--- src/rtl/mshr_tracker.sv ---
`timescale 1ns/1ps
`default_nettype none
// ============================================================================
// mshr_tracker : miss-status holding registers with per-entry latency countdown
// Rev 1.0
// ============================================================================
module mshr_tracker #(
  parameter int NUM_ENTRIES = 4,
  parameter int IDX_W       = 2
) (
  input  logic        clk,
  input  logic        resetb,
  input  logic        miss_valid,
  input  logic [26:0] miss_addr,
  input  logic [4:0]  miss_latency,
  input  logic [2:0]  miss_warp_ID,
  input  logic [1:0]  miss_scb_ID,
  input  logic [4:0]  miss_reg_addr,
  input  logic        miss_is_write,
  output logic        mshr_full,
  output logic        mshr_neg_feedback_valid,
  output logic [26:0] mshr_neg_feedback_addr,
  output logic        replay_valid,
  output logic [2:0]  replay_warp_ID,
  output logic [1:0]  replay_scb_ID,
  output logic [4:0]  replay_reg_addr,
  output logic        replay_is_write,
  output logic        overflow_err
);

  logic [NUM_ENTRIES-1:0] valid_q, valid_d;
  logic [26:0]            addr_q  [NUM_ENTRIES];
  logic [26:0]            addr_d  [NUM_ENTRIES];
  logic [2:0]             warp_q  [NUM_ENTRIES];
  logic [2:0]             warp_d  [NUM_ENTRIES];
  logic [1:0]             scb_q   [NUM_ENTRIES];
  logic [1:0]             scb_d   [NUM_ENTRIES];
  logic [4:0]             reg_q   [NUM_ENTRIES];
  logic [4:0]             reg_d   [NUM_ENTRIES];
  logic                   wr_q    [NUM_ENTRIES];
  logic                   wr_d    [NUM_ENTRIES];
  logic [4:0]             count_q [NUM_ENTRIES];
  logic [4:0]             count_d [NUM_ENTRIES];

  logic [NUM_ENTRIES-1:0] done;
  logic [IDX_W-1:0]       alloc_idx;
  logic [IDX_W-1:0]       retire_idx;
  logic                   retire_en;
  logic                   alloc_en;
  logic [4:0]             eff_lat;

  logic                   pulse_q, pulse_d;
  logic [26:0]            out_addr_q, out_addr_d;
  logic [2:0]             out_warp_q, out_warp_d;
  logic [1:0]             out_scb_q, out_scb_d;
  logic [4:0]             out_reg_q, out_reg_d;
  logic                   out_wr_q, out_wr_d;
  logic                   ovf_q, ovf_d;

  generate
    for (genvar g = 0; g < NUM_ENTRIES; g++) begin : g_done
      assign done[g] = valid_q[g] && (count_q[g] == 5'd0);
    end
  endgenerate

  assign mshr_full = &valid_q;
  assign alloc_en  = miss_valid && !mshr_full;
  // A zero latency would be done on its own allocation edge; clamp to one.
  assign eff_lat   = (miss_latency == 5'd0) ? 5'd1 : miss_latency;

  // Descending scan so the lowest matching index wins; both searches use
  // pre-edge state, so a retiring entry is never reallocated on that edge.
  always_comb begin
    alloc_idx  = '0;
    retire_idx = '0;
    retire_en  = 1'b0;
    for (int i = NUM_ENTRIES - 1; i >= 0; i--) begin
      if (!valid_q[i]) begin
        alloc_idx = IDX_W'(i);
      end
      if (done[i]) begin
        retire_idx = IDX_W'(i);
        retire_en  = 1'b1;
      end
    end
  end

  always_comb begin
    valid_d = valid_q;
    addr_d  = addr_q;
    warp_d  = warp_q;
    scb_d   = scb_q;
    reg_d   = reg_q;
    wr_d    = wr_q;
    count_d = count_q;
    for (int i = 0; i < NUM_ENTRIES; i++) begin
      if (valid_q[i] && (count_q[i] != 5'd0)) begin
        count_d[i] = count_q[i] - 5'd1;
      end
      if (retire_en && (retire_idx == IDX_W'(i))) begin
        valid_d[i] = 1'b0;
      end
      if (alloc_en && (alloc_idx == IDX_W'(i))) begin
        valid_d[i] = 1'b1;
        addr_d[i]  = miss_addr;
        warp_d[i]  = miss_warp_ID;
        scb_d[i]   = miss_scb_ID;
        reg_d[i]   = miss_reg_addr;
        wr_d[i]    = miss_is_write;
        count_d[i] = eff_lat;
      end
    end
  end

  always_comb begin
    pulse_d    = retire_en;
    out_addr_d = out_addr_q;
    out_warp_d = out_warp_q;
    out_scb_d  = out_scb_q;
    out_reg_d  = out_reg_q;
    out_wr_d   = out_wr_q;
    if (retire_en) begin
      out_addr_d = addr_q[retire_idx];
      out_warp_d = warp_q[retire_idx];
      out_scb_d  = scb_q[retire_idx];
      out_reg_d  = reg_q[retire_idx];
      out_wr_d   = wr_q[retire_idx];
    end
    ovf_d = ovf_q | (miss_valid & mshr_full);
  end

  always_ff @(posedge clk or negedge resetb) begin
    if (!resetb) begin
      valid_q <= '0;
      for (int i = 0; i < NUM_ENTRIES; i++) begin
        addr_q[i]  <= '0;
        warp_q[i]  <= '0;
        scb_q[i]   <= '0;
        reg_q[i]   <= '0;
        wr_q[i]    <= 1'b0;
        count_q[i] <= '0;
      end
    end else begin
      valid_q <= valid_d;
      addr_q  <= addr_d;
      warp_q  <= warp_d;
      scb_q   <= scb_d;
      reg_q   <= reg_d;
      wr_q    <= wr_d;
      count_q <= count_d;
    end
  end

  always_ff @(posedge clk or negedge resetb) begin
    if (!resetb) begin
      pulse_q    <= 1'b0;
      out_addr_q <= '0;
      out_warp_q <= '0;
      out_scb_q  <= '0;
      out_reg_q  <= '0;
      out_wr_q   <= 1'b0;
      ovf_q      <= 1'b0;
    end else begin
      pulse_q    <= pulse_d;
      out_addr_q <= out_addr_d;
      out_warp_q <= out_warp_d;
      out_scb_q  <= out_scb_d;
      out_reg_q  <= out_reg_d;
      out_wr_q   <= out_wr_d;
      ovf_q      <= ovf_d;
    end
  end

  assign mshr_neg_feedback_valid = pulse_q;
  assign mshr_neg_feedback_addr  = out_addr_q;
  assign replay_valid            = pulse_q;
  assign replay_warp_ID          = out_warp_q;
  assign replay_scb_ID           = out_scb_q;
  assign replay_reg_addr         = out_reg_q;
  assign replay_is_write         = out_wr_q;
  assign overflow_err            = ovf_q;

endmodule
`default_nettype wire
--- config.mk ---
export PLATFORM = asap7
export DESIGN_NAME = mshr_tracker
export DESIGN_NICKNAME = d
export VERILOG_FILES = /design/src/rtl/mshr_tracker.sv
export SDC_FILE = /design/constraint.sdc
export NUM_CORES = 1
export LEC_CHECK = 0
export ABC_AREA = 0
export BUFFER_PORTS_ARGS = -buffer_cell BUFx2_ASAP7_75t_R
export CAP_MARGIN = 20
export CORE_ASPECT_RATIO = 1.1
export CORE_MARGIN = 1
export CORE_UTILIZATION = 55
export CORNER = WC
export CTS_CLUSTER_DIAMETER = 10
export DETAILED_ROUTE_END_ITERATION = 10
export HOLD_SLACK_MARGIN = 8.0
export PLACE_DENSITY = 0.75
export SLEW_MARGIN = 15
export SYNTH_ARGS = -nofsm -noshare
export SYNTH_HDL_FRONTEND = slang
export SYNTH_SLANG_ARGS = --single-unit
--- constraint.sdc ---
# times in ps, capacitances in fF
create_clock -name clk -period 460 [get_ports clk]
set_input_delay 92 -clock clk [delete_from_list [all_inputs] [get_ports clk]]
set_output_delay 92 -clock clk [all_outputs]
set_load 10 [all_outputs]
==> flow_summary.json, run 1 <==
{
  "status": "complete, but fails checks",
  "violations": "setup timing",
  "row_count": 63,
  "grt.total_usage": 0.104,
  "fp.dieArea_um2": 342,
  "root_buffer": "BUFx4",
  "drc": 0,
  "port_buffers": 87,
  "multi_input_area_um2": 58.8,
  "end_kind": "output pin",
  "final_core_util": 0.685,
  "viasPerCell": 7.03,
  "insertion_delay_ps": 143,
  "die_h_um": 19.3,
  "drive_gt1_frac": 0.270,
  "drtPass1Iterations": 4,
  "drtIter0Drc": 270,
  "die_w_um": 17.7,
  "ys_ff_latch": 216,
  "worstMarginPinSlew_ps": 145,
  "total_power_mw": 2.42,
  "fin_ws_ps": -33.1,
  "htree_levels": 1,
  "synthArstFlopShare": 1.00,
  "synth_cells": 913,
  "fmax_mhz": 2030,
  "path_buf_inv": 3,
  "mostFrequentLayoutCell": "NOR2x1",
  "syn-cell-area_um2": 149,
  "io_pins": 88,
  "critPathMaxFanout": 2,
  "rsz0062_at_grt": "yes",
  "grt_pass1_vias": 9323,
  "finalHoldViolCount": 0,
  "drv_slew": 0,
  "setup_tns_ps": -33.1,
  "crit_family": "flip-flops",
  "routed-via-count": 10227,
  "p_per_area_nw_per_um2": 13300,
  "arrival_ps": 401,
  "final_cell_mix": "NOR2x1, DFFASRHQNx1, TIEHIx1",
  "antenna_cells": 0,
  "syn_to_final_growth_pct": 22.1,
  "syn_area_per_cell_um2": 0.164,
  "ys.flop_type": "DFFASRHQNx1",
  "max_stage_delay_ps": 98,
  "clkSinkCount": 216,
  "min_path_type": "primary input to asynchronous set/reset pin",
  "overflow": 0,
  "synth_cell_types": 35,
  "clk_path_buf_depth": 3,
  "synth.yosys.seq_area_share": 0.548,
  "tritoncts": "built",
  "cts_inserted_buffers": 27,
  "p_leak_nw": 1590,
  "final_nets": 1355,
  "ir_drop_mv": 6.57,
  "final.setup_skew_ps": 11.4,
  "dpl.hpwl_um": 1840,
  "path_clk_slew_ps": 24,
  "seq_area_um2": 81.9,
  "startpoint_type": "flip-flop",
  "ys_warn_count": 1,
  "finalWirelength_um": 2960,
  "worst_path_max_delay_cell": "DFFASRHQNx1",
  "n_fill_cell": 1364,
  "initial_utilization": 0.561,
  "drv_cap": 0,
  "drt-wirelength-per-cell_um": 2.04,
  "min_period_ps": 493,
  "slew_headroom": 0.546,
  "crit_required_ps": 368,
  "period_share": 1.07,
  "grt_first_pass_wirelength_um": 4740,
  "finalSetupViolations": 1,
  "grt_max_degree": 52,
  "antenna_left": 0,
  "critPathKind": "flip-flop to output pin",
  "core_um2": 266,
  "place.gp.congestion": 0.548,
  "cp_cell_sequence": "BUFx3, OR4x1, INVx2, BUFx6f"
}
[cells in the mapped netlist (2+ instances only)]
| cell type | number | share of area |
|---|---|---|
| OR3x1 | 5 | 0.0029 |
| NAND3x1 | 2 | 0.0021 |
| OA21x2 | 8 | 0.0055 |
| AOI21x1 | 4 | 0.0031 |
| OA33x2 | 38 | 0.037 |
| BUFx6f | 6 | 0.0059 |
| AND4x2 | 3 | 0.0023 |
| NOR2x1 | 227 | 0.13 |
| BUFx12f | 3 | 0.0053 |
| OA211x2 | 4 | 0.0031 |
| INVx1 | 55 | 0.016 |
| AND2x2 | 15 | 0.0088 |
| BUFx3 | 6 | 0.0035 |
| AO21x1 | 174 | 0.10 |
| AO32x1 | 2 | 0.0016 |
| OR2x2 | 2 | 0.0012 |
| AOI221x1 | 38 | 0.052 |
| AND4x1 | 4 | 0.0027 |
| AOI211x1 | 2 | 0.0023 |
| XNOR2x2 | 10 | 0.011 |
| AND3x1 | 9 | 0.0053 |
| NAND2x1 | 11 | 0.0064 |
| BUFx2 | 55 | 0.027 |
| AO221x1 | 2 | 0.0020 |
| DFFASRHQNx1 | 216 | 0.55 |
| OR4x1 | 3 | 0.0020 |
[metal layers]
layer  wire length, µm  vias to the layer above  GRT usage
M6                   0                        0          0
M2                1040                     5692      0.251
M7                   0                        -          0
M5                  73                        0     0.0195
M3                1510                      726      0.222
M1                   -                     3730          -
M4                 343                       79     0.0185
[sequential cells by signal, summed over array words and instances, names as in the netlist]
name	cells
replay_warp_ID	3
reg_q	20
scb_q	8
addr_q	108
warp_q	12
replay_is_write	1
wr_q	4
valid_q	4
replay_scb_ID	2
mshr_neg_feedback_valid	1
mshr_neg_feedback_addr	27
overflow_err	1
count_q	20
replay_reg_addr	5
[worst reg2reg max path, stage delays in order, from the launching register on]
cell         delay [ps]
DFFASRHQNx1          98
BUFx2                40
INVx1                30
AND3x4               51
AND2x4               54
BUFx2                58
AOI221x1             32
OA33x2               62
[layout make-up]
cell class / count / area share
sequential: 216 / 0.449
multi-input combinational: 570 / 0.322
timing repair buffer: 223 / 0.100
tie: 216 / 0.0518
clock buffer: 47 / 0.0413
tap: 126 / 0.0201
inverter: 55 / 0.0133
clock inverter: 2 / 0.00232
[path summary, 6_finish.rpt]
check	start	end	slack [ps]	depth (start not counted)
max	valid_q[3]	mshr_full	-33	4
min	resetb	mshr_neg_feedback_addr[3]	8	3
max reg2reg	valid_q[3]	mshr_neg_feedback_addr[6]	21	7
min reg2reg	overflow_err	overflow_err	99	2
max in group asynchronous	resetb	wr_q[0]	388	3
min in group clk	miss_latency[4]	count_q[9]	17	3
[per-stage QoR]
step	instance area (µm²)	instances	hold slack [ps]	setup WS, ps
floorplan	159	1128	63.8	28.1
global placement	167	1312	98.9	27.4
detailed placement	167	1312	99.4	21.4
CTS	181	1429	8.16	-35.9
global route	182	1455	8.22	-53.7
finish	182	1455	8.31	-33.1
[power breakdown]
part	internal, mW	switching (mW)	leakage [nW]	total, mW
registers	0.769	0.163	525	0.932
logic	0.514	0.573	924	1.09
clock network	0.246	0.154	144	0.399
total	1.53	0.890	1590	2.42
[timing repair]
action                                  CTS  global route
hold endpoints to repair                209            84
endpoints found under the setup margin    1            31
pin swaps                                 1             0
setup buffers                             5             0
hold buffers                             63            26
[logic make-up (layout without fill, tap and decap cells)]
family / count (synthesis) / after routing / share of synthesized area
buffers and inverters: 126 / 327 / 0.0583
XOR/XNOR: 10 / 10 / 0.0107
flip-flops: 216 / 216 / 0.548
other: 1 / 216 / 0.000293
AND/OR/NAND/NOR: 287 / 287 / 0.173
AO/OA/AOI/OAI: 273 / 273 / 0.209
Power figures use the tool's default switching activity.
==> inputs of run 2 (changes only) <==
Settings changed: CTS_BUF_LIST set to BUFx8_ASAP7_75t_R.
==> flow_summary.json, run 2 (synthesis gave the netlist of run 1 again) <==
{
  "final.setup_skew_ps": 7.75,
  "largest_register_ffs": 108,
  "tritoncts": "built",
  "drv_slew": 0,
  "slew_headroom": 0.548,
  "layoutNonFillerInstCount": 1392,
  "die_w_um": 17.7,
  "drt-wirelength-per-cell_um": 2.07,
  "status": "complete, but fails checks",
  "row_count": 63,
  "fp.dieArea_um2": 342,
  "rsz0062_at_grt": "yes",
  "r2r_cells": 7,
  "drc": 0,
  "port_buffers": 87,
  "fin_ws_ps": -8.34,
  "min_path_type": "primary input to flip-flop",
  "grtUsagem2": 0.244,
  "final_nets": 1292,
  "period_share": 1.02,
  "violations": "setup timing",
  "insertion_delay_ps": 118,
  "place.gp.congestion": 0.548,
  "total_power_mw": 2.38,
  "io_pins": 88,
  "htree_levels": 1,
  "core_um2": 266,
  "startpoint_type": "flip-flop",
  "arrival_ps": 376,
  "grt_max_degree": 51,
  "clk_path_buf_depth": 3,
  "routed-via-count": 9999,
  "mostFrequentLayoutCell": "NOR2x1",
  "worstMarginPinSlew_ps": 145,
  "use_m3": 0.216,
  "end_kind": "output pin",
  "grt.total_usage": 0.102,
  "r2r_start": "valid_q[3]",
  "antenna_cells": 0,
  "p_per_area_nw_per_um2": 13400,
  "fmax_mhz": 2140,
  "clkSinkCount": 216,
  "viasPerCell": 7.18,
  "min_period_ps": 468,
  "worstSetupStartpoint": "valid_q[3]",
  "final_cell_area_um2": 177,
  "grt_first_pass_wirelength_um": 4630,
  "drtPass1Iterations": 4,
  "top_usage_layer": "M2",
  "root_buffer": "BUFx8",
  "drtIter0Drc": 298,
  "finalWirelength_um": 2890,
  "cts_inserted_buffers": 27,
  "die_h_um": 19.3,
  "reg2reg_to": "mshr_neg_feedback_addr[6]",
  "p_leak_nw": 1510,
  "final_cell_mix": "NOR2x1, DFFASRHQNx1, TIEHIx1",
  "grt_pass1_vias": 9099,
  "initial_utilization": 0.561,
  "finalHoldViolCount": 0,
  "crit_required_ps": 368,
  "overflow": 0,
  "placed_area_um2": 167,
  "critPathMaxFanout": 2,
  "syn_to_final_growth_pct": 18.5,
  "placed_cells": 1312,
  "critPathKind": "flip-flop to output pin",
  "drv_cap": 0,
  "max_flop_register": "addr_q",
  "antenna_left": 0,
  "ir_drop_mv": 6.54,
  "path_clk_slew_ps": 22,
  "reg2reg_slack_ps": 24,
  "finalSetupViolations": 1,
  "endpoint": "mshr_full",
  "m4_usage": 0.0184,
  "dpl.hpwl_um": 1840,
  "drive_gt1_frac": 0.229
}
-- run 2: changes by cell type in the layout (fill, tap and decap cells not counted), sizes merged --
cell  before  now
INV       56   67
BUF      270  196
-- run 2: final cells by class --
type | instances | area, µm²
Sequential cell | 216 | 81.9
Multi-Input combinational cell | 570 | 58.8
Inverter | 55 | 2.43
Clock inverter | 13 | 0.977
Clock buffer | 36 | 6.30
Tie cell | 216 | 9.45
Tap cell | 126 | 3.67
Fill cell | 1399 | 89.3
Timing Repair Buffer | 160 | 13.6
-- run 2: through the flow --
stage / hold slack (ps) / setup WS, ps / setup TNS, ps / util
final: 12.3 / -8.34 / -8.34 / 0.665
after global routing: 8.02 / -23.6 / -23.6 / 0.665
after floorplan: 63.8 / 28.1 / 0 / -
after global placement: 98.9 / 27.4 / 0 / 0.628
after CTS: 8.02 / -9.07 / -9.07 / 0.659
after detailed placement: 99.4 / 21.4 / 0 / 0.628
-- run 2: per-layer routing --
metal	vias to the layer above	wire length, µm
M7	-	0
M6	0	0
M3	707	1460
M5	0	82
M1	3604	-
M4	94	335
M2	5594	1010
-- run 2: repair_timing --
action,CTS,global route
hold buffers,7,19
hold endpoints to repair,62,44
setup buffers,5,0
pin swaps,1,0
setup endpoints to repair,1,39
resized for setup,9,4
-- run 2: worst min-delay path by stage --
| stage | start | end | slack, ps | cells after the start |
|---|---|---|---|---|
| global placement | overflow_err | overflow_err | 99 | 2 |
| finish | miss_addr[16] | addr_q[70] | 12 | 2 |
| floorplan | resetb | addr_q[0] | 64 | 0 |
| detailed placement | overflow_err | overflow_err | 99 | 2 |
| CTS | miss_addr[17] | addr_q[71] | 8 | 2 |
| global route | miss_warp_ID[2] | warp_q[11] | 8 | 2 |
-- run 2: report_power, final --
group	internal [mW]	total, mW	switching [mW]
Clock	0.212	0.368	0.155
Sequential	0.769	0.932	0.163
Combinational	0.508	1.08	0.570
Total	1.49	2.38	0.888
-- run 2: critical path: stages (launching register included) --
cell	delay (ps)
DFFASRHQNx1	98
BUFx3	39
OR4x1	65
INVx2	19
BUFx6f	35
==> inputs of run 3 (changes only) <==
Settings changed: MAX_ROUTING_LAYER set to M5.
Clock period 460 ps to 550 ps, I/O delays scaled along.
==> flow_summary.json, run 3 (synthesis gave the netlist of run 1 again) <==
{
  "final.setup_skew_ps": 7.95,
  "grt_pass1_vias": 9126,
  "insertion_delay_ps": 118,
  "placed_cells": 1297,
  "p_int_mw": 1.20,
  "arrival_ps": 423,
  "setup_tns_ps": 0,
  "p_per_area_nw_per_um2": 11300,
  "layoutNonFillerInstCount": 1344,
  "final_nets": 1245,
  "final_cell_mix": "NOR2x1, DFFASRHQNx1, TIEHIx1",
  "cts_hold_buf": 0,
  "place.gp.congestion": 0.597,
  "clk_path_buf_depth": 3,
  "fmax_mhz": 1880,
  "ctsResizeCount": 0,
  "finalHoldViolCount": 0,
  "min_period_ps": 533,
  "startpoint_type": "flip-flop",
  "finalSetupViolations": 0,
  "drv_cap": 0,
  "largest_register_ffs": 108,
  "rsz0062_at_grt": "no",
  "slew_headroom": 0.331,
  "antenna_cells": 0,
  "drtIter0Drc": 255,
  "critPathKind": "flip-flop to output pin",
  "cts_inserted_buffers": 26,
  "die_h_um": 19.3,
  "switching_power_mw": 0.733,
  "drt-wirelength-per-cell_um": 2.16,
  "syn_to_final_growth_pct": 14.7,
  "min_path_type": "primary input to asynchronous set/reset pin",
  "drv_slew": 0,
  "grt_max_degree": 92,
  "row_count": 63,
  "crit_required_ps": 440,
  "worstMarginPinSlew_ps": 214,
  "drc": 0,
  "grt_first_pass_wirelength_um": 4660,
  "ir_drop_mv": 5.44,
  "period_share": 0.969,
  "p_leak_nw": 1390,
  "share_seq_of_total_power": 0.407,
  "io_pins": 88,
  "fp.dieArea_um2": 342,
  "overflow": 0,
  "clkSinkCount": 216,
  "core_um2": 266,
  "root_buffer": "BUFx8",
  "finalWirelength_um": 2910,
  "initial_utilization": 0.561,
  "status": "finished clean",
  "htree_levels": 1,
  "die_w_um": 17.7,
  "drtPass1Iterations": 5,
  "viasPerCell": 7.18,
  "switching_share": 0.379,
  "grt.total_usage": 0.134,
  "routed-via-count": 9655,
  "mostFrequentLayoutCell": "NOR2x1",
  "path_clk_slew_ps": 22,
  "port_buffers": 87,
  "antenna_left": 0,
  "pwr-share-comb": 0.452,
  "tritoncts": "built",
  "critPathMaxFanout": 14,
  "end_kind": "output pin",
  "max_flop_register": "addr_q",
  "dpl.hpwl_um": 1830,
  "p_clk_frac": 0.141,
  "cts_setup_buffers": 0,
  "drive_gt1_frac": 0.189
}
## run 3: changes by cell type in the layout (fill, tap and decap cells not counted), sizes merged
cell | before | now
BUF | 196 | 144
CKINVDC | 1 | 0
INV | 67 | 72
## run 3: worst paths after layout
| path | from | endpoint | slack, ps | cells past startpoint |
|---|---|---|---|---|
| max in group asynchronous | resetb | wr_q[1] | 349 | 2 |
| hold reg to reg | overflow_err | overflow_err | 98 | 2 |
| setup / recovery | valid_q[0] | mshr_full | 17 | 4 |
| hold / removal | resetb | warp_q[4] | 22 | 1 |
| min in group clk | miss_addr[1] | addr_q[55] | 29 | 2 |
| setup reg to reg | count_q[15] | replay_reg_addr[1] | 51 | 6 |
## run 3: stage by stage
step | hold WS, ps | cell area (µm²) | worst slack [ps] | util | power (mW)
after floorplan | 81.8 | 159 | 118 | - | 1.56
after global placement | 98.6 | 165 | 72.4 | 0.621 | 1.65
after detailed placement | 98.4 | 165 | 61.9 | 0.621 | 1.66
after CTS | 24.9 | 171 | 11.5 | 0.643 | 1.93
after global routing | 23.0 | 171 | 0.547 | 0.643 | 1.99
final | 22.4 | 171 | 17.0 | 0.643 | 1.93
## run 3: power by group through the flow
stage | Combinational, mW | Clock, mW | Sequential, mW
3_3_place_gp | 0.860 | 0 | 0.789
2_1_floorplan | 0.780 | 0 | 0.776
4_1_cts | 0.874 | 0.275 | 0.785
3_5_place_dp | 0.871 | 0 | 0.790
6_report | 0.873 | 0.273 | 0.785
5_1_grt | 0.912 | 0.287 | 0.796
## run 3: critical path, stage by stage, from the launching register on
cell	delay, ps
DFFASRHQNx1	93
BUFx2	61
OR4x1	67
INVx1	22
BUFx2	61
## run 3: per-layer routing
metal  vias up  track usage  wire (µm)
M1        3509            -          -
M2        5454        0.242       1040
M3         609        0.221       1510
M4          83       0.0186        278
M5           0       0.0202         77
M6           0            -          0
M7           -            -          0
## run 3: area by class of cell
cell class              instances  area [µm²]
flip-flops and latches        216        81.9
well taps                     126        3.67
repair buffers                114        9.17
inverters                      55        2.41
clock buffers                  30        5.25
clock inverters                17       0.787
tie cells                     216        9.45
multi-input cells             570        58.8
fillers                      1420        95.0
